The PDK used here is IHP SG13G2 with a modified .lib file: the timing, capacitance and power values were changed, while the .lef, .gds and wire RC files are unchanged. All results below are for the modified .lib, and differ from what the original PDK gives.

**config.mk**
```make
export PLATFORM = ihp-sg13g2
export DESIGN_NAME = mem_arbiter
export DESIGN_NICKNAME = d
export VERILOG_FILES = /design/src/rtl/mem_arbiter.sv
export SDC_FILE = /design/constraint.sdc
export NUM_CORES = 1
export LEC_CHECK = 0
export BUFFER_PORTS_ARGS = -buffer_cell sg13g2_buf_2
export CAP_MARGIN = 20
export CELL_PAD_IN_SITES_DETAIL_PLACEMENT = 1
export CELL_PAD_IN_SITES_GLOBAL_PLACEMENT = 1
export CORE_MARGIN = 25
export CORE_UTILIZATION = 44
export CTS_CLUSTER_SIZE = 7
export DETAILED_ROUTE_END_ITERATION = 10
export GPL_TIMING_DRIVEN = 1
export LIB_FILES = /design/modified/sg13g2_stdcell_typ_1p20V_25C.lib
export PLACE_DENSITY_LB_ADDON = 0.1
export SETUP_SLACK_MARGIN = 0.3
export SYNTH_ARGS = -nofsm -noshare
export SYNTH_HDL_FRONTEND = slang
export SYNTH_SLANG_ARGS = --single-unit
```
**constraint.sdc**
```tcl
create_clock -name clk -period 1.7 [get_ports clk]
set_input_delay 0.34 -clock clk [delete_from_list [all_inputs] [get_ports clk]]
set_output_delay 0.34 -clock clk [all_outputs]
set_load 0.02 [all_outputs]
```
**src/rtl/mem_arbiter.sv**
```systemverilog
`timescale 1ns/1ps
`default_nettype none
// ============================================================================
// mem_arbiter : round-robin sequencer sharing one 64-bit memory port between
//               instruction fetch (I) and load/store (D); optional ARB_ABORT_EN
//               adds an iabort input that cancels an in-flight I access.
// Revision    : 1.0 - initial release
// ============================================================================
module mem_arbiter #(
  parameter int N   = 64,
  parameter int LAT = 1
) (
  input  logic         clk,
  input  logic         reset,
  input  logic         ireq,
  input  logic [31:0]  iadr,
  output logic         igrant,
  output logic         ivalid,
  output logic [31:0]  irdata,
  input  logic         dreq,
  input  logic [1:0]   dwe,
  input  logic [N-1:0] dadr,
  input  logic [N-1:0] dwdata,
  output logic         dgrant,
  output logic         dvalid,
  output logic [N-1:0] drdata,
  output logic [1:0]   m_memwrite,
  output logic [N-1:0] m_adr,
  output logic [N-1:0] m_wdata,
  input  logic [N-1:0] m_rdata,
`ifdef ARB_ABORT_EN
  input  logic         iabort,
`endif
  output logic         busy
);

  typedef enum logic [1:0] {
    IDLE   = 2'd0,
    ACCESS = 2'd1,
    RESP   = 2'd2
  } state_t;

  localparam logic [2:0] CNT_INIT = 3'(LAT - 1);

  state_t     state;
  logic [2:0] cnt;
  logic       last_d;   // side granted most recently (1 = D)
  logic       is_d;     // side owning the current access
  logic       d_wr;     // current D access is a write

`ifdef ARB_ABORT_EN
  logic abort_now;
  assign abort_now = !is_d && iabort;
`else
  logic abort_now;
  assign abort_now = 1'b0;
`endif

  always_ff @(posedge clk) begin
    if (reset) begin
      state      <= IDLE;
      cnt        <= 3'd0;
      last_d     <= 1'b0;
      is_d       <= 1'b0;
      d_wr       <= 1'b0;
      igrant     <= 1'b0;
      ivalid     <= 1'b0;
      dgrant     <= 1'b0;
      dvalid     <= 1'b0;
      busy       <= 1'b0;
      m_memwrite <= 2'd0;
      irdata     <= 32'd0;
      drdata     <= '0;
      m_adr      <= '0;
      m_wdata    <= '0;
    end else begin
      igrant     <= 1'b0;
      dgrant     <= 1'b0;
      ivalid     <= 1'b0;
      dvalid     <= 1'b0;
      m_memwrite <= 2'd0;
      case (state)
        IDLE: begin
          // D wins when alone, or on a conflict when I had the last turn
          if (dreq && (!ireq || !last_d)) begin
            dgrant     <= 1'b1;
            is_d       <= 1'b1;
            last_d     <= 1'b1;
            d_wr       <= (dwe != 2'd0);
            m_adr      <= dadr;
            m_wdata    <= dwdata;
            m_memwrite <= dwe;
            cnt        <= CNT_INIT;
            busy       <= 1'b1;
            state      <= ACCESS;
          end else if (ireq) begin
            igrant     <= 1'b1;
            is_d       <= 1'b0;
            last_d     <= 1'b0;
            d_wr       <= 1'b0;
            m_adr      <= N'(iadr);
            cnt        <= CNT_INIT;
            busy       <= 1'b1;
            state      <= ACCESS;
          end
        end
        ACCESS: begin
          if (abort_now) begin
            busy  <= 1'b0;
            state <= IDLE;
          end else if (cnt == 3'd0) begin
            if (!is_d)
              irdata <= m_adr[2] ? m_rdata[31:0] : m_rdata[N-1 -: 32];
            else if (!d_wr)
              drdata <= m_rdata;
            state <= RESP;
          end else begin
            cnt <= cnt - 3'd1;
          end
        end
        RESP: begin
          if (is_d)
            dvalid <= 1'b1;
          else
            ivalid <= 1'b1;
          busy  <= 1'b0;
          state <= IDLE;
        end
        default: begin
          busy  <= 1'b0;
          state <= IDLE;
        end
      endcase
    end
  end

endmodule
`default_nettype wire
```
**ihp-sg13g2_excerpts/config.mk**
```make
# From ihp-sg13g2/config.mk (excerpt)
# The design's config.mk overrides what is set with ?=.
export DONT_USE_CELLS += \
sg13g2_lgcp_1 \
sg13g2_sighold \
sg13g2_slgcp_1 \
sg13g2_dfrbp_2
export IO_PLACER_V ?= Metal2
export IO_PLACER_H ?= Metal3
export CORE_MARGIN ?= 17.5
export PLACE_DENSITY ?= 0.65
export MIN_ROUTING_LAYER    ?= Metal2
export MAX_ROUTING_LAYER    ?= Metal5
```
**ihp-sg13g2_excerpts/tech.lef**
```lef
# From ihp-sg13g2/lef/sg13g2_tech.lef (excerpt)
LAYER Metal1
  TYPE ROUTING ;
  DIRECTION HORIZONTAL ;
  PITCH 0.42 ;
  WIDTH 0.16 ;
END Metal1
LAYER Metal2
  TYPE ROUTING ;
  DIRECTION VERTICAL ;
  PITCH 0.48 ;
  WIDTH 0.20 ;
END Metal2
LAYER Metal3
  TYPE ROUTING ;
  DIRECTION HORIZONTAL ;
  PITCH 0.42 ;
  WIDTH 0.20 ;
END Metal3
LAYER Metal4
  TYPE ROUTING ;
  DIRECTION VERTICAL ;
  PITCH 0.48 ;
  WIDTH 0.20 ;
END Metal4
LAYER Metal5
  TYPE ROUTING ;
  DIRECTION HORIZONTAL ;
  PITCH 0.42 ;
  WIDTH 0.20 ;
END Metal5
# From ihp-sg13g2/lef/sg13g2_stdcell.lef (excerpt)
SITE CoreSite
  CLASS CORE ;
  SIZE 0.48 BY 3.78 ;
END CoreSite
```
**ihp-sg13g2_excerpts/setRC.tcl**
```tcl
# From ihp-sg13g2/setRC.tcl (excerpt)
# kohm/um and pF/um, for estimates until the routed wires are extracted.
set_layer_rc -layer Metal2 -resistance 2.53519E-03 -capacitance 1.69121E-04
set_layer_rc -layer Metal3 -resistance 1.54329E-03 -capacitance 1.82832E-04
set_layer_rc -layer Metal4 -resistance 6.31424E-04 -capacitance 1.66454E-04
set_layer_rc -layer Metal5 -resistance 6.84051E-04 -capacitance 8.57431E-05
set_wire_rc -signal -resistance 2.07259E-03 -capacitance 1.73072E-04
set_wire_rc -clock -resistance 2.48603E-03 -capacitance 1.44812E-04
```
**ihp-sg13g2_excerpts/modified/cells.lib**
```liberty
/* Modified .lib (not the original IHP SG13G2 values) */
/* An excerpt, not the whole library; the values are the modified ones that the flow read. It holds,
   for a selection of cell families, the type with the most instances after synthesis (run 1). Some
   cells of the worst setup path after layout (run 1) are included. Some of that path's arcs have
   their delay table, with only the index points near the path's slews and loads. Where several
   tables fit an arc's edges, the slowest sets its delay; tables that set no delay on this path are
   left out. The other tables are samples, cut to their first index points. Other cells, attributes
   and tables are omitted. */
/* /design/modified/sg13g2_stdcell_typ_1p20V_25C.lib (modified) */
library (sg13g2_stdcell_typ_1p20V_25C) {
  delay_model : table_lookup;
  capacitive_load_unit (1,pf);
  leakage_power_unit : "1pW";
  time_unit : "1ns";
  voltage_unit : "1V";
  nom_voltage : 1.2;
  power_lut_template (POWER_7x7ds1) {
    variable_1 : input_transition_time;
    variable_2 : total_output_net_capacitance;
  }
  lu_table_template (TIMING_DELAY_7x7ds1) {
    variable_1 : input_net_transition;
    variable_2 : total_output_net_capacitance;
  }
  power_lut_template (passive_POWER_7x1ds1) {
    variable_1 : input_transition_time;
  }
  cell (sg13g2_a221oi_1) {
    area : 14.5152;
    cell_leakage_power : 293.612;
    pin (Y) {
      direction : "output";
      function : "!((A1*A2)+(B1*B2)+C1)";
      timing () {
        related_pin : "A1";
        timing_sense : negative_unate;
        timing_type : combinational;
        cell_rise (TIMING_DELAY_7x7ds1) {
          index_1 ("0.0186, 0.0966, 0.174");
          index_2 ("0.001, 0.0234");
          values ( \
            "0.0683456, 0.196704", \
            "0.0864877, 0.216192", \
            "0.099079, 0.230882" \
          );
        }
      }
    }
    pin (A1) {
      direction : "input";
      capacitance : 0.00216558;
    }
    pin (A2) {
      direction : "input";
      capacitance : 0.0021918;
    }
    pin (B1) {
      direction : "input";
      capacitance : 0.00213491;
    }
    pin (B2) {
      direction : "input";
      capacitance : 0.00220503;
    }
    pin (C1) {
      direction : "input";
      capacitance : 0.00208481;
    }
  }
  cell (sg13g2_and2_1) {
    area : 9.072;
    cell_leakage_power : 178.893;
    pin (X) {
      direction : "output";
      function : "(A*B)";
      timing () {
        related_pin : "A";
        timing_sense : positive_unate;
        timing_type : combinational;
        cell_rise (TIMING_DELAY_7x7ds1) {
          index_1 ("0.0186, 0.0966");
          index_2 ("0.001, 0.0234");
          values ( \
            "0.051712, 0.105364", \
            "0.07682, 0.131231" \
          );
        }
      }
    }
    pin (A) {
      direction : "input";
      capacitance : 0.00180522;
    }
    pin (B) {
      direction : "input";
      capacitance : 0.00180065;
    }
  }
  cell (sg13g2_buf_1) {
    area : 7.2576;
    cell_leakage_power : 115.833;
    pin (X) {
      direction : "output";
      function : "A";
    }
    pin (A) {
      direction : "input";
      capacitance : 0.00224076;
    }
  }
  cell (sg13g2_buf_2) {
    area : 9.072;
    pin (X) {
      direction : "output";
      function : "A";
      timing () {
        related_pin : "A";
        timing_sense : positive_unate;
        timing_type : combinational;
        cell_rise (TIMING_DELAY_7x7ds1) {
          index_1 ("0.0186, 0.0966, 0.174");
          index_2 ("0.0468, 0.078, 0.1296");
          values ( \
            "0.114844, 0.15467, 0.220145", \
            "0.149898, 0.18968, 0.25511", \
            "0.17329, 0.213134, 0.278645" \
          );
        }
      }
    }
    pin (A) {
      direction : "input";
      capacitance : 0.00259307;
    }
  }
  cell (sg13g2_buf_8) {
    area : 23.5872;
    pin (X) {
      direction : "output";
      function : "A";
      timing () {
        related_pin : "A";
        timing_sense : positive_unate;
        timing_type : combinational;
        cell_rise (TIMING_DELAY_7x7ds1) {
          index_1 ("0.0966, 0.174");
          index_2 ("0.001, 0.1872, 0.312");
          values ( \
            "0.0852474, 0.152602, 0.192386", \
            "0.107631, 0.176773, 0.216471" \
          );
        }
      }
    }
    pin (A) {
      direction : "input";
      capacitance : 0.00848012;
    }
  }
  cell (sg13g2_dfrbpq_1) {
    area : 48.9888;
    cell_leakage_power : 556.462;
    pin (Q) {
      direction : "output";
      function : "IQ";
      timing () {
        related_pin : "CLK";
        timing_sense : non_unate;
        timing_type : rising_edge;
        cell_fall (TIMING_DELAY_7x7ds1) {
          index_1 ("0.0186, 0.0966");
          index_2 ("0.001, 0.0234");
          values ( \
            "0.123428, 0.167294", \
            "0.153515, 0.197482" \
          );
        }
      }
    }
    pin (CLK) {
      direction : "input";
      capacitance : 0.00196647;
      internal_power () {
        rise_power (passive_POWER_7x1ds1) {
          index_1 ("0.0186, 0.0966");
          values ( \
            "0.00872697, 0.0084218" \
          );
        }
      }
    }
    pin (D) {
      direction : "input";
      capacitance : 0.00100793;
    }
    pin (RESET_B) {
      direction : "input";
      capacitance : 0.00361153;
    }
    ff (IQ,IQN) {
      clear : "RESET_B'";
      clocked_on : "CLK";
      next_state : "D";
    }
  }
  cell (sg13g2_inv_1) {
    area : 5.4432;
    cell_leakage_power : 116.556;
    pin (Y) {
      direction : "output";
      function : "!(A)";
      timing () {
        related_pin : "A";
        timing_sense : negative_unate;
        timing_type : combinational;
        cell_rise (TIMING_DELAY_7x7ds1) {
          index_1 ("0.0186, 0.0966, 0.174");
          index_2 ("0.001, 0.0234");
          values ( \
            "0.0199478, 0.08235", \
            "0.0386384, 0.123558", \
            "0.0479755, 0.156199" \
          );
        }
      }
    }
    pin (A) {
      direction : "input";
      capacitance : 0.00200722;
    }
  }
  cell (sg13g2_mux2_1) {
    area : 18.144;
    cell_leakage_power : 450.8;
    pin (X) {
      direction : "output";
      function : "(!S*A0)+(S*A1)";
      internal_power () {
        related_pin : "S";
        rise_power (POWER_7x7ds1) {
          index_1 ("0.0186, 0.0966, 0.174");
          index_2 ("0.001, 0.0234, 0.039");
          values ( \
            "0.0120721, 0.0125783, 0.0126149", \
            "0.0119506, 0.0124312, 0.0125088", \
            "0.0119091, 0.0122955, 0.0123774" \
          );
        }
      }
    }
    pin (A0) {
      direction : "input";
      capacitance : 0.00261372;
    }
    pin (A1) {
      direction : "input";
      capacitance : 0.00271153;
    }
    pin (S) {
      direction : "input";
      capacitance : 0.00474729;
    }
  }
  cell (sg13g2_mux2_2) {
    area : 19.9584;
    pin (X) {
      direction : "output";
      function : "(!S*A0)+(S*A1)";
      timing () {
        related_pin : "S";
        timing_sense : negative_unate;
        timing_type : combinational;
        when : "(A0 * !A1)";
        cell_fall (TIMING_DELAY_7x7ds1) {
          index_1 ("0.0186, 0.0966, 0.174, 0.3294");
          index_2 ("0.001, 0.0468, 0.078");
          values ( \
            "0.179155, 0.26718, 0.309781", \
            "0.216515, 0.304823, 0.347203", \
            "0.240379, 0.328469, 0.371037", \
            "0.274698, 0.362739, 0.405093" \
          );
        }
      }
    }
    pin (A0) {
      direction : "input";
      capacitance : 0.00260576;
    }
    pin (A1) {
      direction : "input";
      capacitance : 0.00270275;
    }
    pin (S) {
      direction : "input";
      capacitance : 0.00473965;
    }
  }
  cell (sg13g2_nand2_1) {
    area : 7.2576;
    cell_leakage_power : 88.5577;
    pin (Y) {
      direction : "output";
      function : "!(A*B)";
      timing () {
        related_pin : "A";
        timing_sense : negative_unate;
        timing_type : combinational;
        cell_rise (TIMING_DELAY_7x7ds1) {
          index_1 ("0.0186, 0.0966");
          index_2 ("0.001, 0.0234, 0.039");
          values ( \
            "0.0231724, 0.0885975, 0.132698", \
            "0.0445797, 0.132103, 0.177777" \
          );
        }
      }
    }
    pin (A) {
      direction : "input";
      capacitance : 0.00271277;
    }
    pin (B) {
      direction : "input";
      capacitance : 0.00279943;
    }
  }
  cell (sg13g2_nor2b_1) {
    area : 9.072;
    cell_leakage_power : 246.188;
    pin (Y) {
      direction : "output";
      function : "!(A+!B_N)";
      internal_power () {
        related_pin : "B_N";
        rise_power (POWER_7x7ds1) {
          index_1 ("0.0186, 0.0966, 0.174");
          index_2 ("0.001, 0.0234, 0.039");
          values ( \
            "0.00480242, 0.00498652, 0.00497338", \
            "0.00469276, 0.00492841, 0.00503152", \
            "0.00465606, 0.00487249, 0.00488001" \
          );
        }
      }
    }
    pin (A) {
      direction : "input";
      capacitance : 0.00245572;
    }
    pin (B_N) {
      direction : "input";
      capacitance : 0.00190338;
    }
  }
  cell (sg13g2_nor4_2) {
    area : 21.7728;
    pin (Y) {
      direction : "output";
      function : "!(A+B+C+D)";
      timing () {
        related_pin : "C";
        timing_sense : negative_unate;
        timing_type : combinational;
        cell_rise (TIMING_DELAY_7x7ds1) {
          index_1 ("0.0186, 0.0966, 0.174");
          index_2 ("0.001, 0.0468");
          values ( \
            "0.110702, 0.443472", \
            "0.13935, 0.475081", \
            "0.158607, 0.50447" \
          );
        }
      }
    }
    pin (A) {
      direction : "input";
      capacitance : 0.00483746;
    }
    pin (B) {
      direction : "input";
      capacitance : 0.00480241;
    }
    pin (C) {
      direction : "input";
      capacitance : 0.00476453;
    }
    pin (D) {
      direction : "input";
      capacitance : 0.00464853;
    }
  }
  cell (sg13g2_o21ai_1) {
    area : 9.072;
    cell_leakage_power : 192.493;
    pin (Y) {
      direction : "output";
      function : "!((A1+A2)*B1)";
      timing () {
        related_pin : "A1";
        timing_sense : negative_unate;
        timing_type : combinational;
        cell_rise (TIMING_DELAY_7x7ds1) {
          index_1 ("0.0186, 0.0966, 0.174");
          index_2 ("0.001, 0.0234");
          values ( \
            "0.0728572, 0.243753", \
            "0.10393, 0.279075", \
            "0.124134, 0.309304" \
          );
        }
      }
    }
    pin (A1) {
      direction : "input";
      capacitance : 0.00360756;
    }
    pin (A2) {
      direction : "input";
      capacitance : 0.00357444;
    }
    pin (B1) {
      direction : "input";
      capacitance : 0.0034343;
    }
  }
  cell (sg13g2_or2_1) {
    area : 9.072;
    cell_leakage_power : 152.81;
    pin (X) {
      direction : "output";
      function : "(A+B)";
    }
    pin (A) {
      direction : "input";
      capacitance : 0.00182687;
    }
    pin (B) {
      direction : "input";
      capacitance : 0.00169987;
    }
  }
  cell (sg13g2_or3_1) {
    area : 12.7008;
    pin (X) {
      direction : "output";
      function : "(A+B+C)";
      timing () {
        related_pin : "B";
        timing_sense : positive_unate;
        timing_type : combinational;
        cell_fall (TIMING_DELAY_7x7ds1) {
          index_1 ("0.0186, 0.0966");
          index_2 ("0.001, 0.0234, 0.039");
          values ( \
            "0.126826, 0.201063, 0.238524", \
            "0.154709, 0.229212, 0.267076" \
          );
        }
      }
    }
    pin (A) {
      direction : "input";
      capacitance : 0.00191973;
    }
    pin (B) {
      direction : "input";
      capacitance : 0.00187045;
    }
    pin (C) {
      direction : "input";
      capacitance : 0.00177828;
    }
  }
  cell (sg13g2_tiehi) {
    area : 7.2576;
    cell_leakage_power : 126.003;
    pin (L_HI) {
      direction : "output";
      function : "1";
    }
  }
}
```
(results with the modified .lib)
The excerpt's cells in the synthesized netlist (run 1)
Cells by type: nor2b_1 (count 289, total area 2621.8 um2); dfrbpq_1 (count 238, total area 11659.3 um2); mux2_1 (count 156, total area 2830.5 um2); buf_1 (count 77, total area 558.8 um2); inv_1 (count 72, total area 391.9 um2); o21ai_1 (count 67, total area 607.8 um2); a221oi_1 (count 64, total area 929.0 um2); and2_1 (count 37, total area 335.7 um2); nand2_1 (count 37, total area 268.5 um2); buf_2 (count 16, total area 145.2 um2); buf_8 (count 8, total area 188.7 um2); mux2_2 (count 4, total area 79.8 um2); or2_1 (count 4, total area 36.3 um2); nor4_2 (count 1, total area 21.8 um2); or3_1 (count 1, total area 12.7 um2); tiehi (count 1, total area 7.3 um2); other types (15) (count 129, total area 1502.3 um2); all cells (count 1201, total area 22197.3 um2).

Cell delays on the worst setup path of the routed design (run 1)
Extracted parasitics: loads include the wires, and delays are computed at the effective capacitance, not at the whole load.

Kind: register -> register. Clock arrival at the launching flip-flop: 0.2705 ns.

Arc by arc: dfrbpq_1 (arc CLK -> Q, transitions rise -> fall, wire delay to the input 0.0000 ns, input transition 0.0209 ns, load capacitance 0.0197 pF, cell delay 0.1608 ns); or3_1 (arc B -> X, transitions fall -> fall, wire delay to the input 0.0002 ns, input transition 0.0546 ns, load capacitance 0.0171 pF, cell delay 0.1930 ns); nor4_2 (arc C -> Y, transitions fall -> rise, wire delay to the input 0.0002 ns, input transition 0.0768 ns, load capacitance 0.0092 pF, cell delay 0.1918 ns); buf_8 (arc A -> X, transitions rise -> rise, wire delay to the input 0.0001 ns, input transition 0.1698 ns, load capacitance 0.0582 pF, cell delay 0.1266 ns); buf_2 (arc A -> X, transitions rise -> rise, wire delay to the input 0.0013 ns, input transition 0.0423 ns, load capacitance 0.0582 pF, cell delay 0.1394 ns); buf_2 (arc A -> X, transitions rise -> rise, wire delay to the input 0.0011 ns, input transition 0.1138 ns, load capacitance 0.0563 pF, cell delay 0.1667 ns); mux2_2 (arc S -> X, transitions rise -> fall, wire delay to the input 0.0010 ns, input transition 0.1105 ns, load capacitance 0.0041 pF, cell delay 0.2268 ns).

Data arrival time: 1.4796 ns. Data required time: 1.8728 ns. Setup slack: 0.3931 ns.

(results with the modified .lib)
==> summary.txt, run 1 <==
Outcome
  – Status: complete, no violations

Route
  – Wire length on Metal2: 34.1 mm
  – Via/cell ratio: 5.24
  – Vias: 10,500
  – Metal4 wire length: 1.11 mm
  – Metal3 WL post-DR: 28.0 mm
  – DRT iter0 DRCs: 595
  – Drt wl/cell: 31.5 um
  – Drt first pass iters: 5
  – DR DRC count: 0
  – Antenna Violating Nets Remaining: 0
  – Final WL: 63.2 mm

Yosys
  – Post-Syn Area: 0.0222 mm^2
  – Flops & latches, synth: 238
  – Syn Area/Cell: 18.5 um^2
  – Gate count of the mapped netlist: 1,201
  – Distinct cells, synth: 31
  – Sequential area share after synthesis: 0.525
  – Synth Warn #: 1

Cells and area
  – Post-Route Utilization: 0.604
  – Storage cell area: 0.0117 mm^2
  – Multi-input gate area: 0.00890 mm^2
  – Most frequent cells in the layout: buf_2, nor2b_1, dfrbpq_1, tiehi, mux2_1
  – # diodes: 0
  – Share of layout cells above drive strength 1: 0.267
  – # nets final: 2,231
  – Fill cells: 3,305
  – Area Overhead vs Synth: 35.9%
  – Most common cell after layout, fill and taps aside: buf_2

Timing
  – Period utilization: 0.769
  – Fmax: 0.765 GHz
  – Crit path time final: 1.31 ns
  – Slew @ Worst Pin: 0.235 ns
  – Setup Skew: 0.00485 ns
  – Slew Viols, Final: 0
  – RSZ-0062 raised after global routing: no
  – Headroom to the max-slew limit: 0.906
  – Fin. Hold Viols: 0
  – Fin worst setup slack: 0.393 ns
  – Sum of negative setup slack: 0 ns
  – Max-fanout violation count: 0
  – Count of final setup violators: 0

Floorplanning
  – Core Region: 0.0500 mm^2
  – # rows: 59
  – Die W: 275 um
  – DIE AREA: 0.0754 mm^2
  – Initial Utilization: 0.444
  – I/O pin count: 461
  – TAP cells: 0
  – Die Height: 275 um

Worst hold path
  – Worst Hold Class: input port to flip-flop

Placement
  – I/O Buffers: 460
  – Final GP Congestion: 0.596
  – DP HPWL: 53.2 mm
  – Pre-CTS WS: 0.181 ns

Worst setup path
  – Startpoint types: flip-flop
  – Crit. End Element: flip-flop
  – WS Path Type: flip-flop to flip-flop
  – Critical path peak fanout: 8
  – Arrival time worst endpoint: 1.48 ns
  – Data required, critical path: 1.87 ns

Clock tree
  – H-tree lvl count: 3
  – Clock tree buffer depth: 3
  – CTS tree: built
  – Clock transition at path regs: 0.02 ns
  – CTS Buf Count: 43
  – Later-pin clock latency in the skew report: 0.27 ns
  – CTS Root Cell: buf_8
  – CTS Hold Bufs: 0
  – # clock sinks: 238

Global routing
  – Global-route wire length before repair: 90.9 mm
  – Initial antenna violation count: 0
  – Aggregate global-route resource usage: 0.106
  – Largest net degree at the start of global routing: 9
  – Vias in the first global route: 11,500
  – Grt ovf: 0

Pwr
  – PD cells: 431 mW/mm^2
  – Pleak: 2320 nW
  – Max IR drop VDD: 9.56 mV

Run
  – Max cap viols: 0
[cells in the mapped netlist]
library cell / number / area, um^2
mux2_1: 156 / 2830
buf_8: 8 / 189
nor3_2: 1 / 16.3
inv_1: 72 / 392
buf_16: 6 / 272
or2_1: 4 / 36.3
tiehi: 1 / 7.26
nand2_1: 37 / 269
nand4_1: 33 / 359
nand3_1: 2 / 18.1
o21ai_1: 67 / 608
buf_2: 16 / 145
nand2b_2: 1 / 14.5
a21o_1: 2 / 25.4
or3_1: 1 / 12.7
a22oi_1: 1 / 10.8
nor2b_2: 1 / 12.7
mux2_2: 4 / 79.8
a221oi_1: 64 / 929
nor4_1: 1 / 10.9
nor2_1: 2 / 14.5
nor4_2: 1 / 21.8
nor2b_1: 289 / 2620
buf_1: 77 / 559
nand3b_1: 1 / 12.7
buf_4: 5 / 72.6
a21oi_1: 35 / 318
nor3_1: 5 / 45.4
and2_1: 37 / 336
dfrbpq_1: 238 / 11700
nand2b_1: 33 / 299
[kinds of logic after synthesis]
| group | synth area share |
|---|---|
| DFF | 0.525 |
| and+or+nand+nor | 0.185 |
| buffers and inverters | 0.0734 |
| muxes | 0.131 |
| other | 0.000327 |
| AOI/OAI and AO/OA | 0.0852 |
[cell type report]
cell class,count,area share
timing repair buffer,630,0.181
multi-input combinational,778,0.295
sequential,238,0.386
inverter,72,0.0130
tie,238,0.0572
clock buffer,49,0.0672
[worst paths after layout]
path | from | endpoint | slack [ns] | depth (start not counted)
setup / recovery | cnt[0] | drdata[40] | 0.39 | 6
hold reg to reg | m_adr[25] | m_adr[25] | 0.22 | 2
hold / removal | dwe[0] | m_memwrite[0] | 0.20 | 2
setup reg to reg | cnt[0] | drdata[40] | 0.39 | 6
[metrics by stage]
step | cells | power [mW] | hold WS, ns | instance area (um^2)
2_1_floorplan | 1438 | 7.66 | 0.206 | 23900
3_3_place_gp | 1953 | 8.28 | 0.219 | 28100
3_5_place_dp | 1954 | 8.34 | 0.223 | 28100
4_1_cts | 2003 | 13.1 | 0.178 | 30200
5_1_grt | 2005 | 13.4 | 0.172 | 30200
6_report | 2005 | 13.0 | 0.199 | 30200
[layer usage]
metal   track usage  part of all wire  vias up
Metal1            -                 -     5612
Metal2        0.263              0.54     4751
Metal3        0.169              0.44      138
Metal4      0.00259             0.018        0
Metal5            0                 0        -
[worst max-delay path, cell delays in order, from the launching register on]
cell and delay, ns:
dfrbpq_1 0.16, or3_1 0.19, nor4_2 0.19, buf_8 0.13, buf_2 0.14, buf_2 0.17
mux2_2 0.23
[flip-flops by register name, indices dropped and copies added (netlist names), 2 cells and up]
signal / count
irdata: 32
m_adr: 64
state: 2
drdata: 64
m_memwrite: 2
cnt: 3
m_wdata: 64
[what timing repair did]
action,in CTS,in global routing
setup buffers,0,2
setup endpoints to repair,0,38
endpoints found under the hold margin,0,0
resized for setup,0,3
[report_power, final]
part | internal [mW] | switching [mW]
clock network | 3.03 | 1.66
registers | 6.37 | 0.122
logic | 0.877 | 0.936
total | 10.3 | 2.72
Power figures use the tool's default switching activity.
==> inputs of run 2 (changes only) <==
--- a/config.mk
+++ b/config.mk
@@ -10,7 +10,7 @@
 export CELL_PAD_IN_SITES_DETAIL_PLACEMENT = 1
 export CELL_PAD_IN_SITES_GLOBAL_PLACEMENT = 1
 export CORE_MARGIN = 25
-export CORE_UTILIZATION = 44
+export CORE_UTILIZATION = 41
 export CTS_CLUSTER_SIZE = 7
 export DETAILED_ROUTE_END_ITERATION = 10
 export GPL_TIMING_DRIVEN = 1
==> constraint.sdc (replaced) <==
create_clock -name clk -period 1.3 [get_ports clk]
set_input_delay 0.26 -clock clk [delete_from_list [all_inputs] [get_ports clk]]
set_output_delay 0.26 -clock clk [all_outputs]
set_load 0.02 [all_outputs]
(results with the modified .lib)
==> run 2 against run 1 <==
Effect of this change:
- sequential power increased by 31%
- sequential cell count unchanged
- non-clock buffer count increased by 52
- die area increased by 6.0%
- maximum frequency increased by 18%
- wire length increased by 0.77%
- first-iteration DRC count decreased by 1.3%
- clock skew increased by 0.0039 ns
- critical endpoint is now drdata[48]
- largest power group unchanged
- highest routed layer unchanged
==> summary.txt, run 2 (same netlist as run 1, synthesis figures left out) <==
Outcome
  – Status: complete, no violations

Worst setup path
  – WS Path Type: flip-flop to flip-flop
  – Startpoint types: flip-flop
  – Arrival time worst endpoint: 1.27 ns (-0.21 ns)
  – Crit. End Element: flip-flop
  – Data required, critical path: 1.47 ns (-0.40 ns)
  – R2r worst-path depth: 7 (+1)
  – Critical path peak fanout: 7 (-1)

Pwr
  – Max IR drop VDD: 6.04 mV (-37%)
  – Final Power: 17.2 mW (+33%)
  – Sw Share: 0.208 (-0.00161)
  – Clk pwr share: 0.355 (-0.006)
  – P_int: 13.6 mW (+33%)
  – Pleak: 2610 nW (+13%)
  – PD cells: 544 mW/mm^2 (+26%)
  – P_sw: 3.58 mW (+32%)
  – Power share of the combinational group: 0.153 (+0.013)
  – Sequential fraction of design power: 0.492 (-0.007)

Cells and area
  – Fill cells: 3,495 (+5.7%)
  – Area Overhead vs Synth: 42.8%
  – Most common cell after layout, fill and taps aside: buf_2
  – Post-Route Utilization: 0.593 (-0.0107)
  – Share of layout cells above drive strength 1: 0.292 (+0.0249)
  – # nets final: 2,283 (+2.3%)
  – # diodes: 0 (unchanged)
  – Largest regs: drdata x64, m_adr x64, m_wdata x64
  – Most frequent cells in the layout: buf_2, nor2b_1, tiehi

Timing
  – Slew @ Worst Pin: 0.177 ns (-0.0579 ns)
  – Max-fanout violation count: 0 (unchanged)
  – Setup Skew: 0.00873 ns (+0.00387 ns)
  – Count of final setup violators: 0 (unchanged)
  – Headroom to the max-slew limit: 0.929 (+0.0231)
  – RSZ-0062 raised after global routing: yes
  – Fin. Hold Viols: 0 (unchanged)
  – Period utilization: 0.851 (+0.0820)
  – Crit path time final: 1.11 ns (-0.201 ns)
  – Fmax: 0.904 GHz (+18%)
  – Slew Viols, Final: 0 (unchanged)

Clock tree
  – Later-pin clock latency in the skew report: 0.27 ns (about the same)
  – Clock transition at path regs: 0.02 ns (about the same)
  – # clock sinks: 238 (unchanged)
  – CTS Buf Count: 43 (unchanged)
  – CTS tree: built
  – H-tree lvl count: 3 (unchanged)
  – Clock tree buffer depth: 3 (unchanged)
  – CTS Root Cell: buf_8

Route
  – Vias: 10,600 (+1.3%)
  – DR DRC count: 0 (unchanged)
  – Via/cell ratio: 5.17 (-1.3%)
  – Drt first pass iters: 5 (unchanged)
  – Metal4 wire length: 672 um (-39%)
  – Wire length on Metal2: 34.6 mm (+1.5%)
  – DRT iter0 DRCs: 587 (-1.3%)
  – Final WL: 63.7 mm (+0.77%)
  – Metal3 WL post-DR: 28.4 mm (+1.4%)
  – Drt wl/cell: 31.0 um (-1.8%)
  – Antenna Violating Nets Remaining: 0 (unchanged)

Placement
  – DP HPWL: 52.3 mm (-1.7%)
  – I/O Buffers: 460 (unchanged)
  – Final GP Congestion: 0.600 (+0.74%)

Global routing
  – Vias in the first global route: 11,800 (+2.6%)
  – Global-route wire length before repair: 91.4 mm (+0.54%)
  – Largest net degree at the start of global routing: 9 (unchanged)
  – Initial antenna violation count: 0 (unchanged)
  – Grt ovf: 0 (unchanged)
  – Aggregate global-route resource usage: 0.101 (-0.00543)

Worst hold path
  – Worst Hold Class: input port to flip-flop
  – Hold Path Depth: 2 (unchanged)

Floorplanning
  – Initial Utilization: 0.415 (-0.0288)
  – Die W: 283 um (+2.9%)
  – I/O pin count: 461 (unchanged)
  – # rows: 61 (+3.4%)
  – TAP cells: 0 (unchanged)
  – DIE AREA: 0.0799 mm^2 (+6.0%)
  – Die Height: 283 um (+2.9%)
  – Core Region: 0.0535 mm^2 (+6.9%)

Run
  – Max cap viols: 0 (unchanged)
run 2: layer usage:
layer   global-route usage  vias to the layer above  part of all wire
Metal4            0.000905                        0             0.011
Metal5                   0                        -                 0
Metal2               0.249                     4823              0.54
Metal1                   -                     5717                 -
Metal3               0.163                       98              0.45
run 2: worst max-delay path: stages (launching register included):
cell      delay (ns)
dfrbpq_2        0.16
or3_1           0.17
nor4_2          0.14
buf_2           0.13
buf_16          0.08
buf_16          0.07
buf_8           0.07
mux2_1          0.17
run 2: path summary, 6_finish.rpt:
path	from	end	slack (ns)
setup / recovery	cnt[0]	drdata[48]	0.19
hold reg to reg	m_adr[15]	m_adr[15]	0.22
setup reg to reg	cnt[0]	drdata[48]	0.19
hold / removal	dwe[0]	m_memwrite[0]	0.11
run 2: timing repair:
item	in CTS	in global routing
hold buffers	0	0
pin swaps	4	5
hold endpoints to repair	0	0
endpoints found under the setup margin	177	203
resized for setup	79	30
setup buffers	26	12
run 2: metrics by stage:
step                instances  setup WS (ns)  TNS [ns]  hold WS, ns  area (um^2)
floorplan                1438          0.294         0        0.206        23900
global route             2057          0.141         0       0.0802        31700
finish                   2057          0.194         0        0.114        31700
global placement         1969         0.0685         0        0.219        28400
detailed placement       1970        -0.0116   -0.0445        0.221        28400
CTS                      2045          0.254         0       0.0839        31300
run 2: cell type report:
type	instances	area, um^2	area share
tie cells	238	1730	0.0545
repair buffers	682	6950	0.219
inverters	72	392	0.0124
clock buffers	49	2030	0.0639
multi-input cells	778	8930	0.282
flip-flops and latches	238	11700	0.368
run 2: power by group through the flow:
stage	sequential, mW	clock [mW]	combinational [mW]
after global placement	8.52	0	2.37
after detailed placement	8.53	0	2.41
after CTS	8.48	6.18	2.57
final	8.48	6.12	2.64
after global routing	8.52	6.48	2.86
after floorplan	8.74	0	1.28
==> inputs of run 3 (changes only) <==
--- a/config.mk
+++ b/config.mk
@@ -15,7 +15,7 @@
 export DETAILED_ROUTE_END_ITERATION = 10
 export GPL_TIMING_DRIVEN = 1
 export LIB_FILES = /design/modified/sg13g2_stdcell_typ_1p20V_25C.lib
-export PLACE_DENSITY_LB_ADDON = 0.1
+export PLACE_DENSITY = 0.89
 export SETUP_SLACK_MARGIN = 0.3
 export SYNTH_ARGS = -nofsm -noshare
 export SYNTH_HDL_FRONTEND = slang
(results with the modified .lib)
==> run 3 against run 2 <==
Effect of this change:
- clock-buffer cell count unchanged
- critical path type unchanged
- highest routed layer is now Metal5
- die area unchanged
- hold slack better by 0.0046 ns
==> summary.txt, run 3 (same netlist as run 1, synthesis figures left out) <==
Pwr
  – Sw Share: 0.215 (+0.00702)
  – PD cells: 552 mW/mm^2 (+1.6%)
  – Final Power: 17.3 mW (+0.42%)
  – P_sw: 3.72 mW (+3.8%)
  – Power share of the combinational group: 0.151 (-0.002)
  – P_int: 13.6 mW (-0.47%)
  – Max IR drop VDD: 13.2 mV (+120%)
  – Clk pwr share: 0.358 (+0.003)
  – Sequential fraction of design power: 0.491 (about the same)
  – Pleak: 2640 nW (+1.3%)

Worst setup path
  – R2r worst-path depth: 6 (-1)
  – Worst setup path end: drdata[39]
  – Setup crit start: cnt[0]
  – Family with the most delay on the worst path: simple AND/OR/NAND/NOR gates
  – Data required, critical path: 1.48 ns (about the same)
  – Crit path depth: 6 (-1)
  – Startpoint types: flip-flop
  – Slowest stage delay, CP: 0.21 ns (+0.04 ns)
  – Worst flop-to-flop path endpoint: drdata[39]
  – Worst Path Buf+Inv: 3 (-1)
  – Crit-path slowest cell: nor4_2
  – CP Cell Sequence: or3_1, nor4_2, buf_8, buf_1, buf_8, mux2_2
  – Crit. End Element: flip-flop
  – Flop2flop setup slack: 0.20 ns (about the same)
  – Worst reg2reg startpoint: cnt[0]
  – Critical path peak fanout: 7 (unchanged)
  – Arrival time worst endpoint: 1.28 ns (about the same)
  – CP dominant cell by count: buf_8
  – WS Path Type: flip-flop to flip-flop

Cells and area
  – Fill cells: 3,507 (+0.34%)
  – Share of layout cells above drive strength 1: 0.301 (+0.00885)
  – Largest regs: drdata x64, m_adr x64, m_wdata x64
  – Most common cell after layout, fill and taps aside: buf_2
  – Post-Route Utilization: 0.586 (-0.00699)
  – # diodes: 0 (unchanged)
  – # nets final: 2,259 (-1.1%)
  – Most frequent cells in the layout: buf_2, nor2b_1, tiehi
  – Area Overhead vs Synth: 41.1%
  – Finished layout cell area: 0.0313 mm^2 (-1.2%)

Floorplanning
  – Die W: 283 um (unchanged)
  – I/O pin count: 461 (unchanged)
  – # rows: 61 (unchanged)
  – Initial Utilization: 0.415 (unchanged)
  – Core Region: 0.0535 mm^2 (unchanged)
  – TAP cells: 0 (unchanged)
  – Die Height: 283 um (unchanged)
  – DIE AREA: 0.0799 mm^2 (unchanged)

Placement
  – Placed Instance Area: 0.0284 mm^2 (about the same)
  – Final GP Congestion: 0.639 (+6.4%)
  – DP HPWL: 54.7 mm (+4.7%)
  – I/O Buffers: 460 (unchanged)

Timing
  – Final hold slack: 0.119 ns (+0.00464 ns)
  – Slew @ Worst Pin: 0.207 ns (+0.0300 ns)
  – Fin. Hold Viols: 0 (unchanged)
  – Sum of negative setup slack: 0 ns (unchanged)
  – Setup Skew: 0.0154 ns (+0.00666 ns)
  – Count of final setup violators: 0 (unchanged)
  – Max-fanout violation count: 0 (unchanged)
  – RSZ-0062 raised after global routing: yes
  – Slew Viols, Final: 0 (unchanged)
  – Fmax: 0.905 GHz (+0.12%)
  – Headroom to the max-slew limit: 0.917 (-0.0120)
  – Period utilization: 0.850 (-0.00104)
  – Crit path time final: 1.10 ns (-0.00135 ns)

Route
  – Vias: 11,400 (+6.8%)
  – Drt wl/cell: 35.0 um (+13%)
  – DR DRC count: 0 (unchanged)
  – Via/cell ratio: 5.59 (+8.0%)
  – Drt first pass iters: 4 (-1)
  – Antenna Violating Nets Remaining: 0 (unchanged)
  – DRT iter0 DRCs: 897 (+53%)
  – Final WL: 71.1 mm (+12%)

Global routing
  – Vias in the first global route: 12,000 (+1.6%)
  – Global-route wire length before repair: 101 mm (+11%)
  – Initial antenna violation count: 0 (unchanged)
  – Grt ovf: 0 (unchanged)
  – Largest net degree at the start of global routing: 9 (unchanged)
  – Aggregate global-route resource usage: 0.112 (+0.0113)

Clock tree
  – Clock tree buffer depth: 3 (unchanged)
  – Clock transition at path regs: 0.02 ns (about the same)
  – # clock sinks: 238 (unchanged)
  – CTS Buf Count: 43 (unchanged)
  – CTS tree: built
  – CTS Root Cell: buf_8
  – H-tree lvl count: 3 (unchanged)
  – Later-pin clock latency in the skew report: 0.27 ns (about the same)

Worst hold path
  – Worst Hold Class: input port to flip-flop

Run
  – Max cap viols: 0 (unchanged)

Outcome
  – Status: complete, no violations
run 3: layout make-up:
class                   instances  area, um^2  share of cell area
flip-flops and latches        238       11700               0.373
repair buffers                658        6600               0.211
inverters                      72         392              0.0125
multi-input cells             778        8910               0.285
clock buffers                  49        2030              0.0647
tie cells                     238        1730              0.0551
run 3: power by group through the flow:
stage          sequential [mW]  clock (mW)  combinational (mW)
2_1_floorplan             8.74           0                1.28
3_3_place_gp              8.52           0                2.35
3_5_place_dp              8.54           0                2.42
4_1_cts                   8.49        6.21                2.53
5_1_grt                   8.53        6.52                2.82
6_report                  8.49        6.19                2.62
run 3: how the worst min path moves through the flow:
stage	start	endpoint	slack [ns]	cells past startpoint
after global placement	m_adr[15]	m_adr[15]	0.22	2
final	dwe[0]	m_memwrite[0]	0.12	2
after CTS	dwe[0]	m_memwrite[0]	0.09	2
after detailed placement	m_adr[14]	m_adr[14]	0.22	2
after global routing	dwe[0]	m_memwrite[0]	0.08	2
after floorplan	is_d	dvalid	0.21	1
run 3: routing by layer:
metal   GRT usage  wire [um]  vias up
Metal4    0.00516       2300        2
Metal5          0          2        -
Metal1          -          -     5668
Metal3      0.169      30100      256
Metal2      0.288      38700     5431
run 3: per-stage QoR:
step / cells / setup WS, ns
after CTS: 2027 / 0.202
after detailed placement: 1960 / 0.0825
after floorplan: 1438 / 0.294
after global placement: 1960 / 0.134
final: 2033 / 0.195
after global routing: 2033 / 0.144
run 3: repair_timing:
| action | CTS | global route |
|---|---|---|
| setup buffers | 18 | 6 |
| setup endpoints to repair | 166 | 213 |
| hold buffers | 0 | 0 |
| gates resized for setup | 57 | 39 |
| pin swaps | 5 | 17 |
